**config.mk**
```make
export PLATFORM = asap7
export DESIGN_NAME = alu_issue_stage
export DESIGN_NICKNAME = d
export VERILOG_FILES = /design/src/rtl/alu_issue_stage.sv
export SDC_FILE = /design/constraint.sdc
export NUM_CORES = 1
export LEC_CHECK = 0
export ABC_AREA = 1
export BUFFER_PORTS_ARGS = -buffer_cell BUFx4_ASAP7_75t_R
export CORE_MARGIN = 1
export CORE_UTILIZATION = 60
export CORNER = BC
export DETAILED_ROUTE_END_ITERATION = 6
export GPL_ROUTABILITY_DRIVEN = 0
export GPL_TIMING_DRIVEN = 0
export PLACE_DENSITY = 0.95
export SYNTH_ARGS = -nofsm -noshare
export SYNTH_HDL_FRONTEND = slang
export SYNTH_SLANG_ARGS = --single-unit
```
**constraint.sdc**
```tcl
# times in ps, capacitances in fF
create_clock -name clk -period 735 [get_ports clk]
set_input_delay 147 -clock clk [delete_from_list [all_inputs] [get_ports clk]]
set_output_delay 147 -clock clk [all_outputs]
set_load 5 [all_outputs]
```
**src/rtl/alu_issue_stage.sv**
```systemverilog
// alu_issue_stage: execute-stage issue unit for the shared combinational ALU.
// Decodes one RV32I instruction per cycle (valid/ready), drives ALU operands
// and control, captures the returned result plus branch decision, and
// presents it downstream through a registered two-entry (OUT + SKID) buffer.
// Ports:
//   clk, rst                      clock, async active-high reset
//   in_valid/in_ready             input handshake (in_ready registered)
//   in_opcode/funct3/funct7_5     decoded instruction fields
//   in_rs1_val/rs2_val/imm/pc/rd  operands, immediate, PC, destination
//   alu_op_a/op_b/ctrl            combinational drive to the ALU
//   alu_result/alu_zero           combinational return from the ALU
//   out_valid/out_ready           output handshake
//   out_result/rd/wr_en           writeback fields
//   out_br_taken/br_target        branch decision and target
//   out_illegal                   unsupported opcode or funct3
module alu_issue_stage #(
  parameter int unsigned XLEN = 32
) (
  input  logic            clk,
  input  logic            rst,
  input  logic            in_valid,
  output logic            in_ready,
  input  logic [6:0]      in_opcode,
  input  logic [2:0]      in_funct3,
  input  logic            in_funct7_5,
  input  logic [XLEN-1:0] in_rs1_val,
  input  logic [XLEN-1:0] in_rs2_val,
  input  logic [XLEN-1:0] in_imm,
  input  logic [XLEN-1:0] in_pc,
  input  logic [4:0]      in_rd,
  output logic [XLEN-1:0] alu_op_a,
  output logic [XLEN-1:0] alu_op_b,
  output logic [3:0]      alu_ctrl,
  input  logic [XLEN-1:0] alu_result,
  input  logic            alu_zero,
  output logic            out_valid,
  input  logic            out_ready,
  output logic [XLEN-1:0] out_result,
  output logic [4:0]      out_rd,
  output logic            out_wr_en,
  output logic            out_br_taken,
  output logic [XLEN-1:0] out_br_target,
  output logic            out_illegal
);

  localparam logic [6:0] OPC_OP     = 7'b0110011;
  localparam logic [6:0] OPC_OPIMM  = 7'b0010011;
  localparam logic [6:0] OPC_LUI    = 7'b0110111;
  localparam logic [6:0] OPC_AUIPC  = 7'b0010111;
  localparam logic [6:0] OPC_BRANCH = 7'b1100011;

  localparam logic [3:0] ALU_ADD  = 4'b0000;
  localparam logic [3:0] ALU_SUB  = 4'b0001;
  localparam logic [3:0] ALU_AND  = 4'b0010;
  localparam logic [3:0] ALU_SLT  = 4'b0011;
  localparam logic [3:0] ALU_OR   = 4'b0100;
  localparam logic [3:0] ALU_XOR  = 4'b0101;
  localparam logic [3:0] ALU_SLL  = 4'b0110;
  localparam logic [3:0] ALU_SRL  = 4'b0111;
  localparam logic [3:0] ALU_SRA  = 4'b1000;
  localparam logic [3:0] ALU_SLTU = 4'b1001;

  // Entry layout: {illegal, br_target, br_taken, wr_en, rd, result}
  localparam int unsigned EW      = 2 * XLEN + 8;
  localparam int unsigned RD_LSB  = XLEN;
  localparam int unsigned WR_BIT  = XLEN + 5;
  localparam int unsigned TK_BIT  = XLEN + 6;
  localparam int unsigned TG_LSB  = XLEN + 7;
  localparam int unsigned ILL_BIT = 2 * XLEN + 7;

  // funct3/funct7 map shared by OP and OP-IMM; SUB only exists for OP.
  function automatic logic [3:0] arith_ctrl(input logic [2:0] f3,
                                            input logic       f7,
                                            input logic       is_reg);
    logic [3:0] c;
    c = ALU_ADD;
    case (f3)
      3'b000: c = (is_reg && f7) ? ALU_SUB : ALU_ADD;
      3'b001: c = ALU_SLL;
      3'b010: c = ALU_SLT;
      3'b011: c = ALU_SLTU;
      3'b100: c = ALU_XOR;
      3'b101: c = f7 ? ALU_SRA : ALU_SRL;
      3'b110: c = ALU_OR;
      3'b111: c = ALU_AND;
    endcase
    return c;
  endfunction

  logic            dec_wr;
  logic            dec_br;
  logic            dec_ill;
  logic            br_taken_c;
  logic [XLEN-1:0] br_target_c;
  logic [XLEN-1:0] result_c;
  logic [EW-1:0]   new_entry;

  // Operand select and ALU control decode.
  always_comb begin
    alu_op_a = '0;
    alu_op_b = '0;
    alu_ctrl = ALU_ADD;
    dec_wr   = 1'b0;
    dec_br   = 1'b0;
    dec_ill  = 1'b0;
    case (in_opcode)
      OPC_OP: begin
        alu_op_a = in_rs1_val;
        alu_op_b = in_rs2_val;
        alu_ctrl = arith_ctrl(in_funct3, in_funct7_5, 1'b1);
        dec_wr   = 1'b1;
      end
      OPC_OPIMM: begin
        alu_op_a = in_rs1_val;
        alu_op_b = in_imm;
        alu_ctrl = arith_ctrl(in_funct3, in_funct7_5, 1'b0);
        dec_wr   = 1'b1;
      end
      OPC_LUI: begin
        alu_op_b = in_imm;
        dec_wr   = 1'b1;
      end
      OPC_AUIPC: begin
        alu_op_a = in_pc;
        alu_op_b = in_imm;
        dec_wr   = 1'b1;
      end
      OPC_BRANCH: begin
        case (in_funct3)
          3'b000, 3'b001: alu_ctrl = ALU_SUB;
          3'b100, 3'b101: alu_ctrl = ALU_SLT;
          3'b110, 3'b111: alu_ctrl = ALU_SLTU;
          default:        dec_ill  = 1'b1;
        endcase
        if (!dec_ill) begin
          alu_op_a = in_rs1_val;
          alu_op_b = in_rs2_val;
          dec_br   = 1'b1;
        end
      end
      default: dec_ill = 1'b1;
    endcase
  end

  // funct3[2] picks compare-result vs zero flag; funct3[0] inverts the sense.
  always_comb begin
    br_taken_c  = 1'b0;
    br_target_c = '0;
    result_c    = dec_ill ? '0 : alu_result;
    if (dec_br) begin
      br_taken_c  = (in_funct3[2] ? alu_result[0] : alu_zero) ^ in_funct3[0];
      br_target_c = XLEN'(in_pc + in_imm);
    end
  end

  assign new_entry = {dec_ill, br_target_c, br_taken_c, dec_wr, in_rd, result_c};

  logic [EW-1:0] out_q;
  logic [EW-1:0] skid_q;
  logic          skid_valid;
  logic [EW-1:0] out_d;
  logic [EW-1:0] skid_d;
  logic          out_valid_d;
  logic          skid_valid_d;
  logic          in_ready_d;
  logic          accept;
  logic          pop;

  assign accept = in_valid && in_ready;
  assign pop    = out_valid && out_ready;

  // Skid-buffer next state; an accept can only happen while SKID is empty.
  always_comb begin
    out_d        = out_q;
    skid_d       = skid_q;
    out_valid_d  = out_valid;
    skid_valid_d = skid_valid;
    if (pop && skid_valid) begin
      out_d        = skid_q;
      skid_valid_d = 1'b0;
    end else if (accept) begin
      if (!out_valid || (out_ready && !skid_valid)) begin
        out_d       = new_entry;
        out_valid_d = 1'b1;
      end else begin
        skid_d       = new_entry;
        skid_valid_d = 1'b1;
      end
    end else if (pop) begin
      out_valid_d = 1'b0;
    end
    in_ready_d = !skid_valid_d;
  end

  // State registers.
  always_ff @(posedge clk or posedge rst) begin
    if (rst) begin
      out_q      <= '0;
      skid_q     <= '0;
      out_valid  <= 1'b0;
      skid_valid <= 1'b0;
      in_ready   <= 1'b0;
    end else begin
      out_q      <= out_d;
      skid_q     <= skid_d;
      out_valid  <= out_valid_d;
      skid_valid <= skid_valid_d;
      in_ready   <= in_ready_d;
    end
  end

  assign out_result    = out_q[XLEN-1:0];
  assign out_rd        = out_q[RD_LSB +: 5];
  assign out_wr_en     = out_q[WR_BIT];
  assign out_br_taken  = out_q[TK_BIT];
  assign out_br_target = out_q[TG_LSB +: XLEN];
  assign out_illegal   = out_q[ILL_BIT];

endmodule

```
Word level (Yosys, flattened, before mapping)
Cells that the tools add are included.
- input port bits: 181
- word-level logic and storage cells: 73
- register bits after elaboration: 147
- output and inout bits: 142
- add/subtract/negate cells: 1
- reduce and logical (&&, ||, !) cells: 22
- equality and inequality tests: 13
- muxes and demuxes: 29
- bitwise logic cells: 3
- operators by type and width (cell ; count):
    $mux 72 ; 3
    $pmux 32 s3 ; 2
    $mux 32 ; 4
    $pmux 4 s8 ; 2
    $add 32x32->32 ; 1
    $pmux 4 s3 ; 2
    $eq 7x5->1 const B ; 2
    $eq 7x6->1 const B ; 2
    $mux 1 ; 14
    $eq 3x3->1 const B ; 4
    $reduce_or 2->1 ; 4
    $eq 7x7->1 const B ; 1
    $eq 3x2->1 const B ; 2
    $reduce_and 3->1 ; 2
    $reduce_bool 2->1 ; 3
    $reduce_or 6->1 ; 1
    $logic_and 1x1->1 ; 4
    $mux 4 ; 1
    $reduce_or 4->1 ; 1
    $eq 3x1->1 const B ; 1
    $logic_not 1->1 ; 3
    $logic_not 3->1 ; 1
    $reduce_or 3->1 ; 1
    $ne 2x1->1 const B ; 1
    other kinds (5) ; 6

Depth between registers and ports, before layout
Gate-level depths: netlist (run 1).
- depth after elaboration: 10
- depth in mapped cells: 12

Least setup slack after synthesis (run 1)
No wires, ideal clock.
- path kind: input port to output port
- from: input port in_opcode[3]
- to: output port alu_op_b[10]
- stages on the path: 8
- data arrival time: 301.8 ps
- buffers on the path: 2
- data required time: 588.0 ps
- slack: 286.2 ps
- path through: INVx1 > AND3x1 > AND3x1 > INVx1 > AO21x1 > BUFx2 > BUFx3 > OAI22x1
- longest elaborated chain between the ends: 3
- elaborated cells between the ends (all ways): 7
- those cells by class: eq/ne: 5; mux: 1; reduce/logical: 1
- ends and longest elaborated chain (item ; RTL line ; RTL):
    start, declared ; 23 ; input logic [6:0] in_opcode,
    $eq 7x5->1 or $eq 7x6->1 (tied branches) ; 106 ; case (in_opcode)
    $reduce_or 3->1 (no source line) ; - ;
    $pmux 32 s3 (*) ; 106 ;
    end, declared ; 32 ; output logic [XLEN-1:0] alu_op_b,
Every way passes the cells marked *; elsewhere a longest branch is shown, timed or not.

Final worst setup path (run 1)
- from: input port in_opcode[3]
- to: output port alu_op_b[17]
The elaborated chain is that of the path after synthesis.

==> out/qor.txt, run 1 <==
Placed Area -> 212 sq um
Final Cell Area -> 217 sq um
Slew headroom -> 0.660
FILL cells -> 1,250
ys async rst share -> 1.00
setup TNS -> 0 ps
Worst-path clk slew -> 12 ps
Root Buffer -> BUFx4
unrepaired setup endpoints after global routing -> false
Yosys top cell by area -> DFFASRHQNx1
Cell variety after synth -> 32
Worst Setup End Kind -> primary output
VDD IR max -> 3.71 mV
vias in the first global route -> 13.4k
Cells after Synth -> 1,380
Final Skew -> 4.35 ps
Synth top cells by count -> INVx1 (235), AO21x1 (157), AOI21x1 (153), DFFASRHQNx1 (147), NAND2x1 (147)
Worst-Margin Slew -> 109 ps
Static Leak -> 122 nW
antenna diode count -> 0
vias per cell -> 6.96
Max clock buf depth -> 2
Net Sw Frac -> 0.409
Initial Util -> 0.613
area of the multi-input gates -> 97.5 sq um
post-synthesis instance area -> 169 sq um
total number of vias -> 13.9k
Final HPWL DP -> 3540 um
M3 wire len -> 2150 um
fin crit period -> 509 ps
drt wl/cell -> 2.12 um
Logic pwr share -> 0.524
Final Hold Fails -> 0
Achievable Freq -> 1.96 GHz
CTS H-tree depth -> 4
Total Power -> 1.81 mW
cells resized by post-CTS repair -> 0
Iteration-0 DRC Markers -> 313
CTS Sinks -> 147
Synth area leaders -> DFFASRHQNx1 (33%), AOI21x1 (11%), AO21x1 (8.1%)
# setup viols final -> 0
min-delay worst type -> flip-flop to flip-flop
NetSw -> 0.738 mW
Power Internal -> 1.07 mW
first-pass GRT wire length -> 6690 um
Routed M2 length -> 1270 um
drt total wl -> 4240 um
flop and latch count out of synthesis -> 147
Core Box Area -> 276 sq um
die height -> 18.8 um
Avg Inst Size Synth -> 0.122 sq um
final net count -> 2,050
total track usage -> 0.149
largest net degree at the start of global routing -> 62
cts bufs inserted -> 17
DRC -> 0
hold buffers post-CTS -> 0
crit share post-route -> 0.693
fin. max-slew vios -> 0
outcome -> complete, no violations
antenna-violating nets left -> 0
area fraction of the dominant cell type after synthesis -> 0.330
Syn. warnings -> 1
WL M4 -> 646 um
Die X -> 18.8 um
Worst Setup Start Kind -> input port
share of cells above drive strength 1 -> 0.314
number of max-cap violations -> 0
Detailed Routing Iterations Pass 1 -> 4
Required @ worst endpoint -> 588 ps
post-CTS setup buffers -> 0
I/O Buffers -> 321
crit path max fanout -> 10
row count -> 61
grt ovf -> 0
Sequential cell area -> 55.7 sq um
clock latency on the worst-skew pair -> 64 ps
top-level port count -> 323
most common flop cell mapped by yosys -> DFFASRHQNx1
crit path kind -> input port to primary output
Sequential Power Share -> 0.318
PD cells -> 8320 nW/um^2
die area -> 353 sq um
Clock Power Share -> 0.157
Area growth, synth to finish -> 28.6%
CTS tree -> done
critical path data arrival time -> 362 ps
post-synthesis sequential area ratio -> 0.330
most frequent cell after synthesis -> INVx1
-- registers in the layout, indices dropped and copies added (netlist names) --
name        count
out_q          72
skid_valid      1
skid_q         72
in_ready        1
out_valid       1
-- worst max-delay path, cell delays in order --
cell and delay (ps):
BUFx4 16, INVx1 6, AND3x1 21, AND5x2 32, NAND2x2 18, INVx2 25, NOR2x2 20, BUFx3 28
OAI22x1 13, BUFx4 25
-- metal layers --
layer | up-vias | share of wire | track usage
M1 | 5280 | - | -
M2 | 7302 | 0.30 | 0.309
M3 | 1173 | 0.51 | 0.319
M4 | 181 | 0.15 | 0.0611
M5 | 4 | 0.039 | 0.0378
M6 | 0 | 0.00094 | 0
M7 | - | 0 | 0
-- cells by family (layout without fill, tap and decap cells) --
logic type | after synthesis | count (layout) | synth area share
buffers and inverters | 307 | 661 | 0.0929
DFF | 147 | 147 | 0.330
adders and majority gates | 2 | 2 | 0.00199
xor gates and xnor gates | 50 | 50 | 0.0475
and+or+nand+nor | 366 | 366 | 0.196
other | 1 | 147 | 0.000259
AOI/OAI and AO/OA | 507 | 507 | 0.331
-- cells in the final DEF, fill, tap and decap left out, types with 16 or more instances in the layout --
master / instances
AND2x2: 69
AO21x1: 157
AO22x1: 34
AOI21x1: 153
BUFx10: 16
BUFx2: 54
BUFx4: 324
DFFASRHQNx1: 147
INVx1: 234
NAND2x1: 147
NOR2x1: 106
OA21x2: 20
OAI21x1: 100
OAI22x1: 39
TIEHIx1: 147
XNOR2x2: 28
XOR2x2: 22
-- per-stage QoR --
stage | setup slack, ps | cells | utilization | hold slack [ps]
final | 226 | 2002 | 0.788 | 38.1
after global routing | 221 | 2002 | 0.788 | 38.8
after CTS | 229 | 2002 | 0.788 | 38.3
after detailed placement | 229 | 1971 | 0.770 | 38.1
after global placement | 225 | 1969 | 0.768 | 37.9
after floorplan | 286 | 1526 | - | 36.9
-- power by group through the flow --
| stage | Combinational (mW) | Clock (mW) | Sequential (mW) |
|---|---|---|---|
| global route | 0.980 | 0.294 | 0.582 |
| detailed placement | 0.941 | 0 | 0.579 |
| CTS | 0.945 | 0.284 | 0.574 |
| floorplan | 0.697 | 0 | 0.569 |
| global placement | 0.925 | 0 | 0.580 |
| finish | 0.947 | 0.284 | 0.575 |
-- path summary, 6_finish.rpt --
kind                       cells past startpoint  slack (ps)         start            to
hold reg to reg                                1          38      out_q[8]      out_q[8]
setup reg to reg                               8         510     out_valid     out_q[61]
min in group asynchronous                      2         100           rst     out_q[33]
hold / removal                                 1          38      out_q[8]      out_q[8]
setup / recovery                              10         226  in_opcode[3]  alu_op_b[17]
max in group asynchronous                      4         534           rst     out_q[29]
-- area by class of cell --
| cell class | instances | area share |
|---|---|---|
| Buffer | 67 | 0.0236 |
| Inverter | 240 | 0.0488 |
| Multi-Input combinational cell | 925 | 0.449 |
| Tie cell | 147 | 0.0296 |
| Clock buffer | 21 | 0.0185 |
| Tap cell | 122 | 0.0164 |
| Timing Repair Buffer | 323 | 0.154 |
| Sequential cell | 147 | 0.257 |
| Clock inverter | 10 | 0.00403 |
No activity file was read; power rests on OpenSTA's default activity.
==> run 2: changes to the inputs <==
--- a/config.mk
+++ b/config.mk
@@ -5,15 +5,15 @@
 export SDC_FILE = /design/constraint.sdc
 export NUM_CORES = 1
 export LEC_CHECK = 0
-export ABC_AREA = 1
+export ABC_AREA = 0
 export BUFFER_PORTS_ARGS = -buffer_cell BUFx4_ASAP7_75t_R
 export CORE_MARGIN = 1
-export CORE_UTILIZATION = 60
+export CORE_UTILIZATION = 55
 export CORNER = BC
 export DETAILED_ROUTE_END_ITERATION = 6
 export GPL_ROUTABILITY_DRIVEN = 0
 export GPL_TIMING_DRIVEN = 0
-export PLACE_DENSITY = 0.95
+export PLACE_DENSITY = 0.94
 export SYNTH_ARGS = -nofsm -noshare
 export SYNTH_HDL_FRONTEND = slang
 export SYNTH_SLANG_ARGS = --single-unit
==> constraint.sdc (replaced) <==
# times in ps, capacitances in fF
create_clock -name clk -period 520 [get_ports clk]
set_input_delay 104 -clock clk [delete_from_list [all_inputs] [get_ports clk]]
set_output_delay 104 -clock clk [all_outputs]
set_load 5 [all_outputs]
==> run 2 against run 1 <==
  * Global-route usage is 0.57 points lower
  * Cell count down 10%
  * Area after synthesis down 8.1%
  * Synthesized cell count fell by 15%
  * Register-to-register slack worse by 230 ps
  * Clock skew shrank 1.2 ps
  * Combinational power up 27%
  * Non-clock buffer count up 6
  * Sequential share of layout area up 1.7 points
==> out/qor.txt, run 2 <==
max incr delay on CP -> 30 ps (-2 ps)
cell count after placement -> 1,764 (-11%)
outcome -> complete, no violations
vias in the first global route -> 12.5k (-6.6%)
top-level port count -> 323 (unchanged)
Initial Util -> 0.563 (-0.0495)
min-delay worst type -> flip-flop to flip-flop
crit path buf inv count -> 5 (unchanged)
total number of vias -> 13.5k (-3.4%)
ys async rst share -> 1.00 (unchanged)
delay-heaviest family, CP -> buffers and inverters
antenna-violating nets left -> 0 (unchanged)
crit path max fanout -> 10 (unchanged)
Synth area leaders -> DFFASRHQNx1 (36%), AND3x1 (6.0%), AO21x1 (6.0%)
grt ovf -> 0 (unchanged)
Required @ worst endpoint -> 416 ps (-172 ps)
Worst-Margin Slew -> 151 ps (+42.1 ps)
die area -> 353 sq um (+0.25%)
hold buffers post-CTS -> 0 (unchanged)
FILL cells -> 1,288 (+3.0%)
CTS H-tree depth -> 4 (unchanged)
Final Skew -> 3.19 ps (-1.15 ps)
drt wl/cell -> 2.32 um (+9.4%)
CTS tree -> done
most common flop cell mapped by yosys -> DFFASRHQNx1
FF-to-FF setup slack -> 277 ps (-233 ps)
commonest cells after routing, fill and taps aside -> BUFx4 (321), DFFASRHQNx1 (147), TIEHIx1 (147), INVx1 (137)
CP max-delay cell -> AND3x1
final net count -> 1,843 (-10%)
fin util -> 0.739 (-0.0487)
DRC -> 0 (unchanged)
crit path kind -> input port to primary output
Iteration-0 DRC Markers -> 359 (+15%)
most common cell after layout, fill and taps aside -> BUFx4
Cell variety after synth -> 43 (+34%)
crit-path cells -> BUFx4, INVx1, NAND2x1, AND3x1, BUFx2, AO21x1, BUFx2, AO22x1, BUFx4
fin. max-slew vios -> 0 (unchanged)
Syn. warnings -> 1 (unchanged)
Slew headroom -> 0.529 (-0.132)
WL M4 -> 745 um (+15%)
clock latency on the worst-skew pair -> 63 ps (about the same)
fin crit period -> 425 ps
area fraction of the dominant cell type after synthesis -> 0.359 (+0.0290)
setup TNS -> 0 ps (unchanged)
Detailed Routing Iterations Pass 1 -> 4 (unchanged)
# setup viols final -> 0 (unchanged)
Worst R2R Path Depth -> 7 (-1)
flop and latch count out of synthesis -> 147 (unchanged)
Max clock buf depth -> 2 (unchanged)
vias per cell -> 7.50 (+7.7%)
number of max-cap violations -> 0 (unchanged)
first-pass GRT wire length -> 6400 um (-4.3%)
WHS -> 37.8 ps (-0.318 ps)
Logic pwr share -> 0.542 (+0.018)
Yosys top cell by area -> DFFASRHQNx1
Total Power -> 2.22 mW (+23%)
most frequent cell after synthesis -> DFFASRHQNx1
Achievable Freq -> 2.36 GHz
row count -> 61 (unchanged)
Root Buffer -> BUFx4
total track usage -> 0.143 (-0.00567)
cts bufs inserted -> 17 (unchanged)
Final Hold Fails -> 0 (unchanged)
Reg-to-Reg End -> out_q[65]
post-CTS setup buffers -> 0 (unchanged)
cells resized by post-CTS repair -> 0 (unchanged)
antenna diode count -> 0 (unchanged)
drt total wl -> 4160 um (-1.8%)
VDD IR max -> 3.90 mV (+5.0%)
Worst-path clk slew -> 13 ps (about the same)
worst hold path startpoint -> skid_q[40]
Synth top cells by count -> DFFASRHQNx1 (147), INVx1 (138), AND3x1 (107), AO21x1 (107), AND2x2 (106)
die height -> 18.8 um (+0.12%)
CTS Sinks -> 147 (unchanged)
Net Sw Frac -> 0.403 (-0.00545)
critical path data arrival time -> 321 ps (-42 ps)
PD cells -> 10,900 nW/um^2 (+31%)
R2R Path Start -> out_valid
M3 wire len -> 2030 um (-5.4%)
Worst Setup Start Kind -> input port
Cells after Synth -> 1,174 (-15%)
hold-critical path endpoint -> skid_q[40]
unrepaired setup endpoints after global routing -> false
Clock Power Share -> 0.178 (+0.021)
Cell Count, Final, Fillers Out -> 1,796 (-10%)
Power Internal -> 1.32 mW (+24%)
Static Leak -> 119 nW (-2.5%)
Final HPWL DP -> 3370 um (-4.8%)
share of cells above drive strength 1 -> 0.446 (+0.132)
I/O Buffers -> 320 (-0.31%)
crit share post-route -> 0.816
Sequential Power Share -> 0.280 (-0.038)
Worst Setup End Kind -> primary output
Area growth, synth to finish -> 31.2%
Worst Hold Path Cells -> 1 (unchanged)
Core Box Area -> 276 sq um (unchanged)
NetSw -> 0.895 mW (+21%)
Routed M2 length -> 1230 um (-3.5%)
biggest regs -> out_q x72, skid_q x72
post-synthesis sequential area ratio -> 0.359 (+0.0290)
post-synthesis instance area -> 155 sq um (-8.1%)
Die X -> 18.8 um (+0.12%)
largest net degree at the start of global routing -> 60 (-3.2%)
Avg Inst Size Synth -> 0.132 sq um (+8.0%)
==> run 2: cell types whose count changed after synthesis, moves of 52 or more <==
cell,previous run,this run
NOR2x1,106,22
OAI21x1,100,20
AND3x1,15,107
INVx1,235,138
AOI21x1,153,19
NAND2x1,147,44
OR3x1,0,52
==> run 2: power by group through the flow <==
stage / clock, mW / sequential, mW / combinational [mW]
after floorplan: 0 / 0.621 / 0.843
after global placement: 0 / 0.631 / 1.18
after detailed placement: 0 / 0.628 / 1.20
after CTS: 0.396 / 0.621 / 1.20
after global routing: 0.410 / 0.626 / 1.24
final: 0.396 / 0.621 / 1.20
==> run 2: logic make-up after synthesis <==
group / share of synthesized area
xor gates and xnor gates: 0.0592
other: 0.000282
and+or+nand+nor: 0.211
AOI/OAI and AO/OA: 0.271
adders and majority gates: 0.0250
DFF: 0.359
buffers and inverters: 0.0742
==> run 2: final cells by class <==
cell class	instances	area, sq um	share of cell area
buffer	74	5.48	0.0269
clock buffer	19	3.62	0.0177
clock inverter	13	1.62	0.00794
inverter	138	6.07	0.0298
multi-input combinational	814	88.0	0.432
sequential	147	55.7	0.273
tap	122	3.56	0.0175
tie	147	6.43	0.0316
timing repair buffer	322	33.3	0.163
==> run 2: stage by stage <==
| step | worst slack [ps] | instance area, sq um |
|---|---|---|
| floorplan | 141 | 162 |
| global route | 89.4 | 204 |
| global placement | 51.8 | 198 |
| CTS | 96.9 | 204 |
| finish | 95.5 | 204 |
| detailed placement | 97.4 | 199 |
==> run 2: how the worst max path moves through the flow <==
| stage | startpoint | to | slack [ps] | depth (start not counted) |
|---|---|---|---|---|
| after CTS | in_funct3[2] | alu_op_a[14] | 97 | 9 |
| after detailed placement | in_opcode[2] | alu_op_a[14] | 97 | 9 |
| after global routing | in_funct3[2] | alu_op_a[14] | 89 | 9 |
| final | in_funct3[2] | alu_op_a[14] | 95 | 9 |
| after global placement | rst | out_q[40] | 52 | 2 |
| after floorplan | rst | in_ready | 141 | 1 |
==> run 2: metal layers <==
metal,GRT usage,vias to the layer above,part of all wire
M5,0.0360,0,0.037
M6,0,0,0
M7,0,-,0
M1,-,4906,-
M3,0.298,1309,0.49
M4,0.0611,150,0.18
M2,0.308,7102,0.30
==> run 3: changes to the inputs <==
--- a/config.mk
+++ b/config.mk
@@ -5,15 +5,15 @@
 export SDC_FILE = /design/constraint.sdc
 export NUM_CORES = 1
 export LEC_CHECK = 0
-export ABC_AREA = 0
+export ABC_AREA = 1
 export BUFFER_PORTS_ARGS = -buffer_cell BUFx4_ASAP7_75t_R
 export CORE_MARGIN = 1
-export CORE_UTILIZATION = 55
+export CORE_UTILIZATION = 50
 export CORNER = BC
 export DETAILED_ROUTE_END_ITERATION = 6
 export GPL_ROUTABILITY_DRIVEN = 0
 export GPL_TIMING_DRIVEN = 0
-export PLACE_DENSITY = 0.94
+export PLACE_DENSITY = 0.9
 export SYNTH_ARGS = -nofsm -noshare
 export SYNTH_HDL_FRONTEND = slang
 export SYNTH_SLANG_ARGS = --single-unit
==> constraint.sdc (replaced) <==
# times in ps, capacitances in fF
create_clock -name clk -period 360 [get_ports clk]
set_input_delay 72 -clock clk [delete_from_list [all_inputs] [get_ports clk]]
set_output_delay 72 -clock clk [all_outputs]
set_load 5 [all_outputs]
==> run 3 against run 2 <==
  * Total power is 68% higher
  * Worst hold slack worse by 8.3 ps
  * Design area is 7.0% higher
  * Critical path depth is 1 higher
  * Register-to-register slack worse by 140 ps
  * Sequential share of layout area is 1.8 points lower
  * Critical endpoint is now alu_op_b[22]
  * Largest power group unchanged
==> out/qor.txt, run 3 (synthesis results as in run 1) <==
Reg-to-Reg End -> out_q[62]
Final Cell Area -> 218 sq um (+7.0%)
CTS tree -> done
crit path kind -> input port to primary output
die area -> 415 sq um (+17%)
Final Hold Fails -> 0 (unchanged)
Initial Util -> 0.510 (-0.0531)
Worst-Margin Slew -> 177 ps (+26.5 ps)
R2R Path Start -> in_ready
Worst R2R Path Depth -> 9 (+2)
final net count -> 2,050 (+11%)
drt total wl -> 4160 um (about the same)
vias in the first global route -> 13.1k (+5.1%)
max incr delay on CP -> 31 ps (about the same)
Root Buffer -> BUFx4
number of max-cap violations -> 0 (unchanged)
Area growth, synth to finish -> 29.1%
hold-critical path endpoint -> skid_q[30]
worst hold path startpoint -> alu_result[30]
first-pass GRT wire length -> 6540 um (+2.1%)
critical path data arrival time -> 278 ps (-42 ps)
post-CTS setup buffers -> 0 (unchanged)
crit-path cells -> BUFx4, INVx1, AND3x1, AND3x2, INVx1, AO21x1, BUFx2, BUFx3, OAI22x1, BUFx4
total track usage -> 0.123 (-0.0203)
critical path depth in cells -> 10 (+1)
Core Box Area -> 331 sq um (+20%)
row count -> 67 (+9.8%)
Worst-path clk slew -> 12 ps (about the same)
total number of vias -> 14.0k (+3.8%)
VDD IR max -> 5.87 mV (+50%)
Iteration-0 DRC Markers -> 296 (-18%)
drt wl/cell -> 2.07 um (-11%)
share of cells above drive strength 1 -> 0.315 (-0.131)
crit path buf inv count -> 6 (+1)
min-delay worst type -> input port to flip-flop
CP max-delay cell -> AND3x2
Detailed Routing Iterations Pass 1 -> 4 (unchanged)
Worst Hold Path Cells -> 3 (+2)
WHS -> 29.5 ps (-8.28 ps)
Slew headroom -> 0.446 (-0.0829)
outcome -> complete, no violations
antenna-violating nets left -> 0 (unchanged)
Worst Setup End Kind -> primary output
Final HPWL DP -> 3470 um (+3.1%)
Required @ worst endpoint -> 288 ps (-128 ps)
FILL cells -> 1,586 (+23%)
cts bufs inserted -> 17 (unchanged)
biggest regs -> out_q x72, skid_q x72
Final Skew -> 5.16 ps (+1.97 ps)
unrepaired setup endpoints after global routing -> false
commonest cells after routing, fill and taps aside -> BUFx4 (324), INVx1 (233), AO21x1 (157), AOI21x1 (153)
delay-heaviest family, CP -> buffers and inverters
clock latency on the worst-skew pair -> 65 ps (+2 ps)
largest net degree at the start of global routing -> 56 (-6.7%)
crit share post-route -> 0.972
PD cells -> 17,100 nW/um^2 (+57%)
fin crit period -> 350 ps
crit path max fanout -> 10 (unchanged)
Die X -> 20.4 um (+8.4%)
Worst Setup Start Kind -> input port
CTS H-tree depth -> 4 (unchanged)
I/O Buffers -> 321 (+0.31%)
DRC -> 0 (unchanged)
vias per cell -> 6.94 (-7.4%)
die height -> 20.4 um (+8.4%)
antenna diode count -> 0 (unchanged)
grt ovf -> 0 (unchanged)
fin. max-slew vios -> 0 (unchanged)
# setup viols final -> 0 (unchanged)
top-level port count -> 323 (unchanged)
Static Leak -> 123 nW (+3.0%)
Achievable Freq -> 2.86 GHz
FF-to-FF setup slack -> 135 ps (-142 ps)
Placed Area -> 213 sq um (+7.1%)
Max clock buf depth -> 2 (unchanged)
most common cell after layout, fill and taps aside -> BUFx4
CTS Sinks -> 147 (unchanged)
==> run 3: timing repair <==
| item | 4_1_cts | 5_1_grt |
|---|---|---|
| hold buffers | 0 | 0 |
| gates resized for setup | 0 | 3 |
| endpoints found under the setup margin | 0 | 60 |
==> run 3: how the worst max path moves through the flow <==
stage,startpoint,endpoint,slack [ps]
5_1_grt,in_opcode[3],alu_op_b[22],3
4_1_cts,in_opcode[3],alu_op_b[9],3
6_report,in_opcode[3],alu_op_b[22],10
2_1_floorplan,rst,in_ready,13
3_3_place_gp,rst,out_q[28],-80
3_5_place_dp,in_opcode[3],alu_op_b[22],4
==> run 3: power by group <==
group	total (mW)	internal (mW)	switching, mW
sequential	1.17	0.991	0.180
clock	0.627	0.387	0.240
combinational	1.93	0.864	1.06
total	3.72	2.24	1.48
==> run 3: through the flow <==
stage / util / setup slack, ps / total power [mW] / std cells / setup TNS [ps]
global placement: 0.640 / -80.1 / 3.08 / 1981 / -10715
global route: 0.658 / 3.21 / 3.83 / 2013 / 0
detailed placement: 0.642 / 3.91 / 3.10 / 1983 / 0
finish: 0.658 / 9.95 / 3.72 / 2013 / 0
CTS: 0.658 / 3.37 / 3.72 / 2013 / 0
floorplan: - / 12.9 / 2.58 / 1526 / 0
==> run 3: area by class of cell <==
class / instances / area [sq um] / share of cell area
buffer: 67 / 5.12 / 0.0235
clock buffer: 26 / 4.93 / 0.0226
clock inverter: 4 / 0.394 / 0.00181
inverter: 240 / 10.6 / 0.0488
tie: 147 / 6.43 / 0.0295
multi-input combinational: 925 / 97.5 / 0.447
tap: 134 / 3.91 / 0.0179
sequential: 147 / 55.7 / 0.256
timing repair buffer: 323 / 33.4 / 0.153
==> run 3: metal layers <==
layer  up-vias  track usage  wire [um]
M7           -            0          0
M1        5279            -          -
M4         187       0.0457        566
M3        1062        0.256       2070
M5           4       0.0296        157
M2        7445        0.267       1370
M6           0            0          1
==> run 3: tightest hold or removal path, stage by stage <==
cell     delay, ps
BUFx4           16
NAND2x1         11
AOI21x1          7
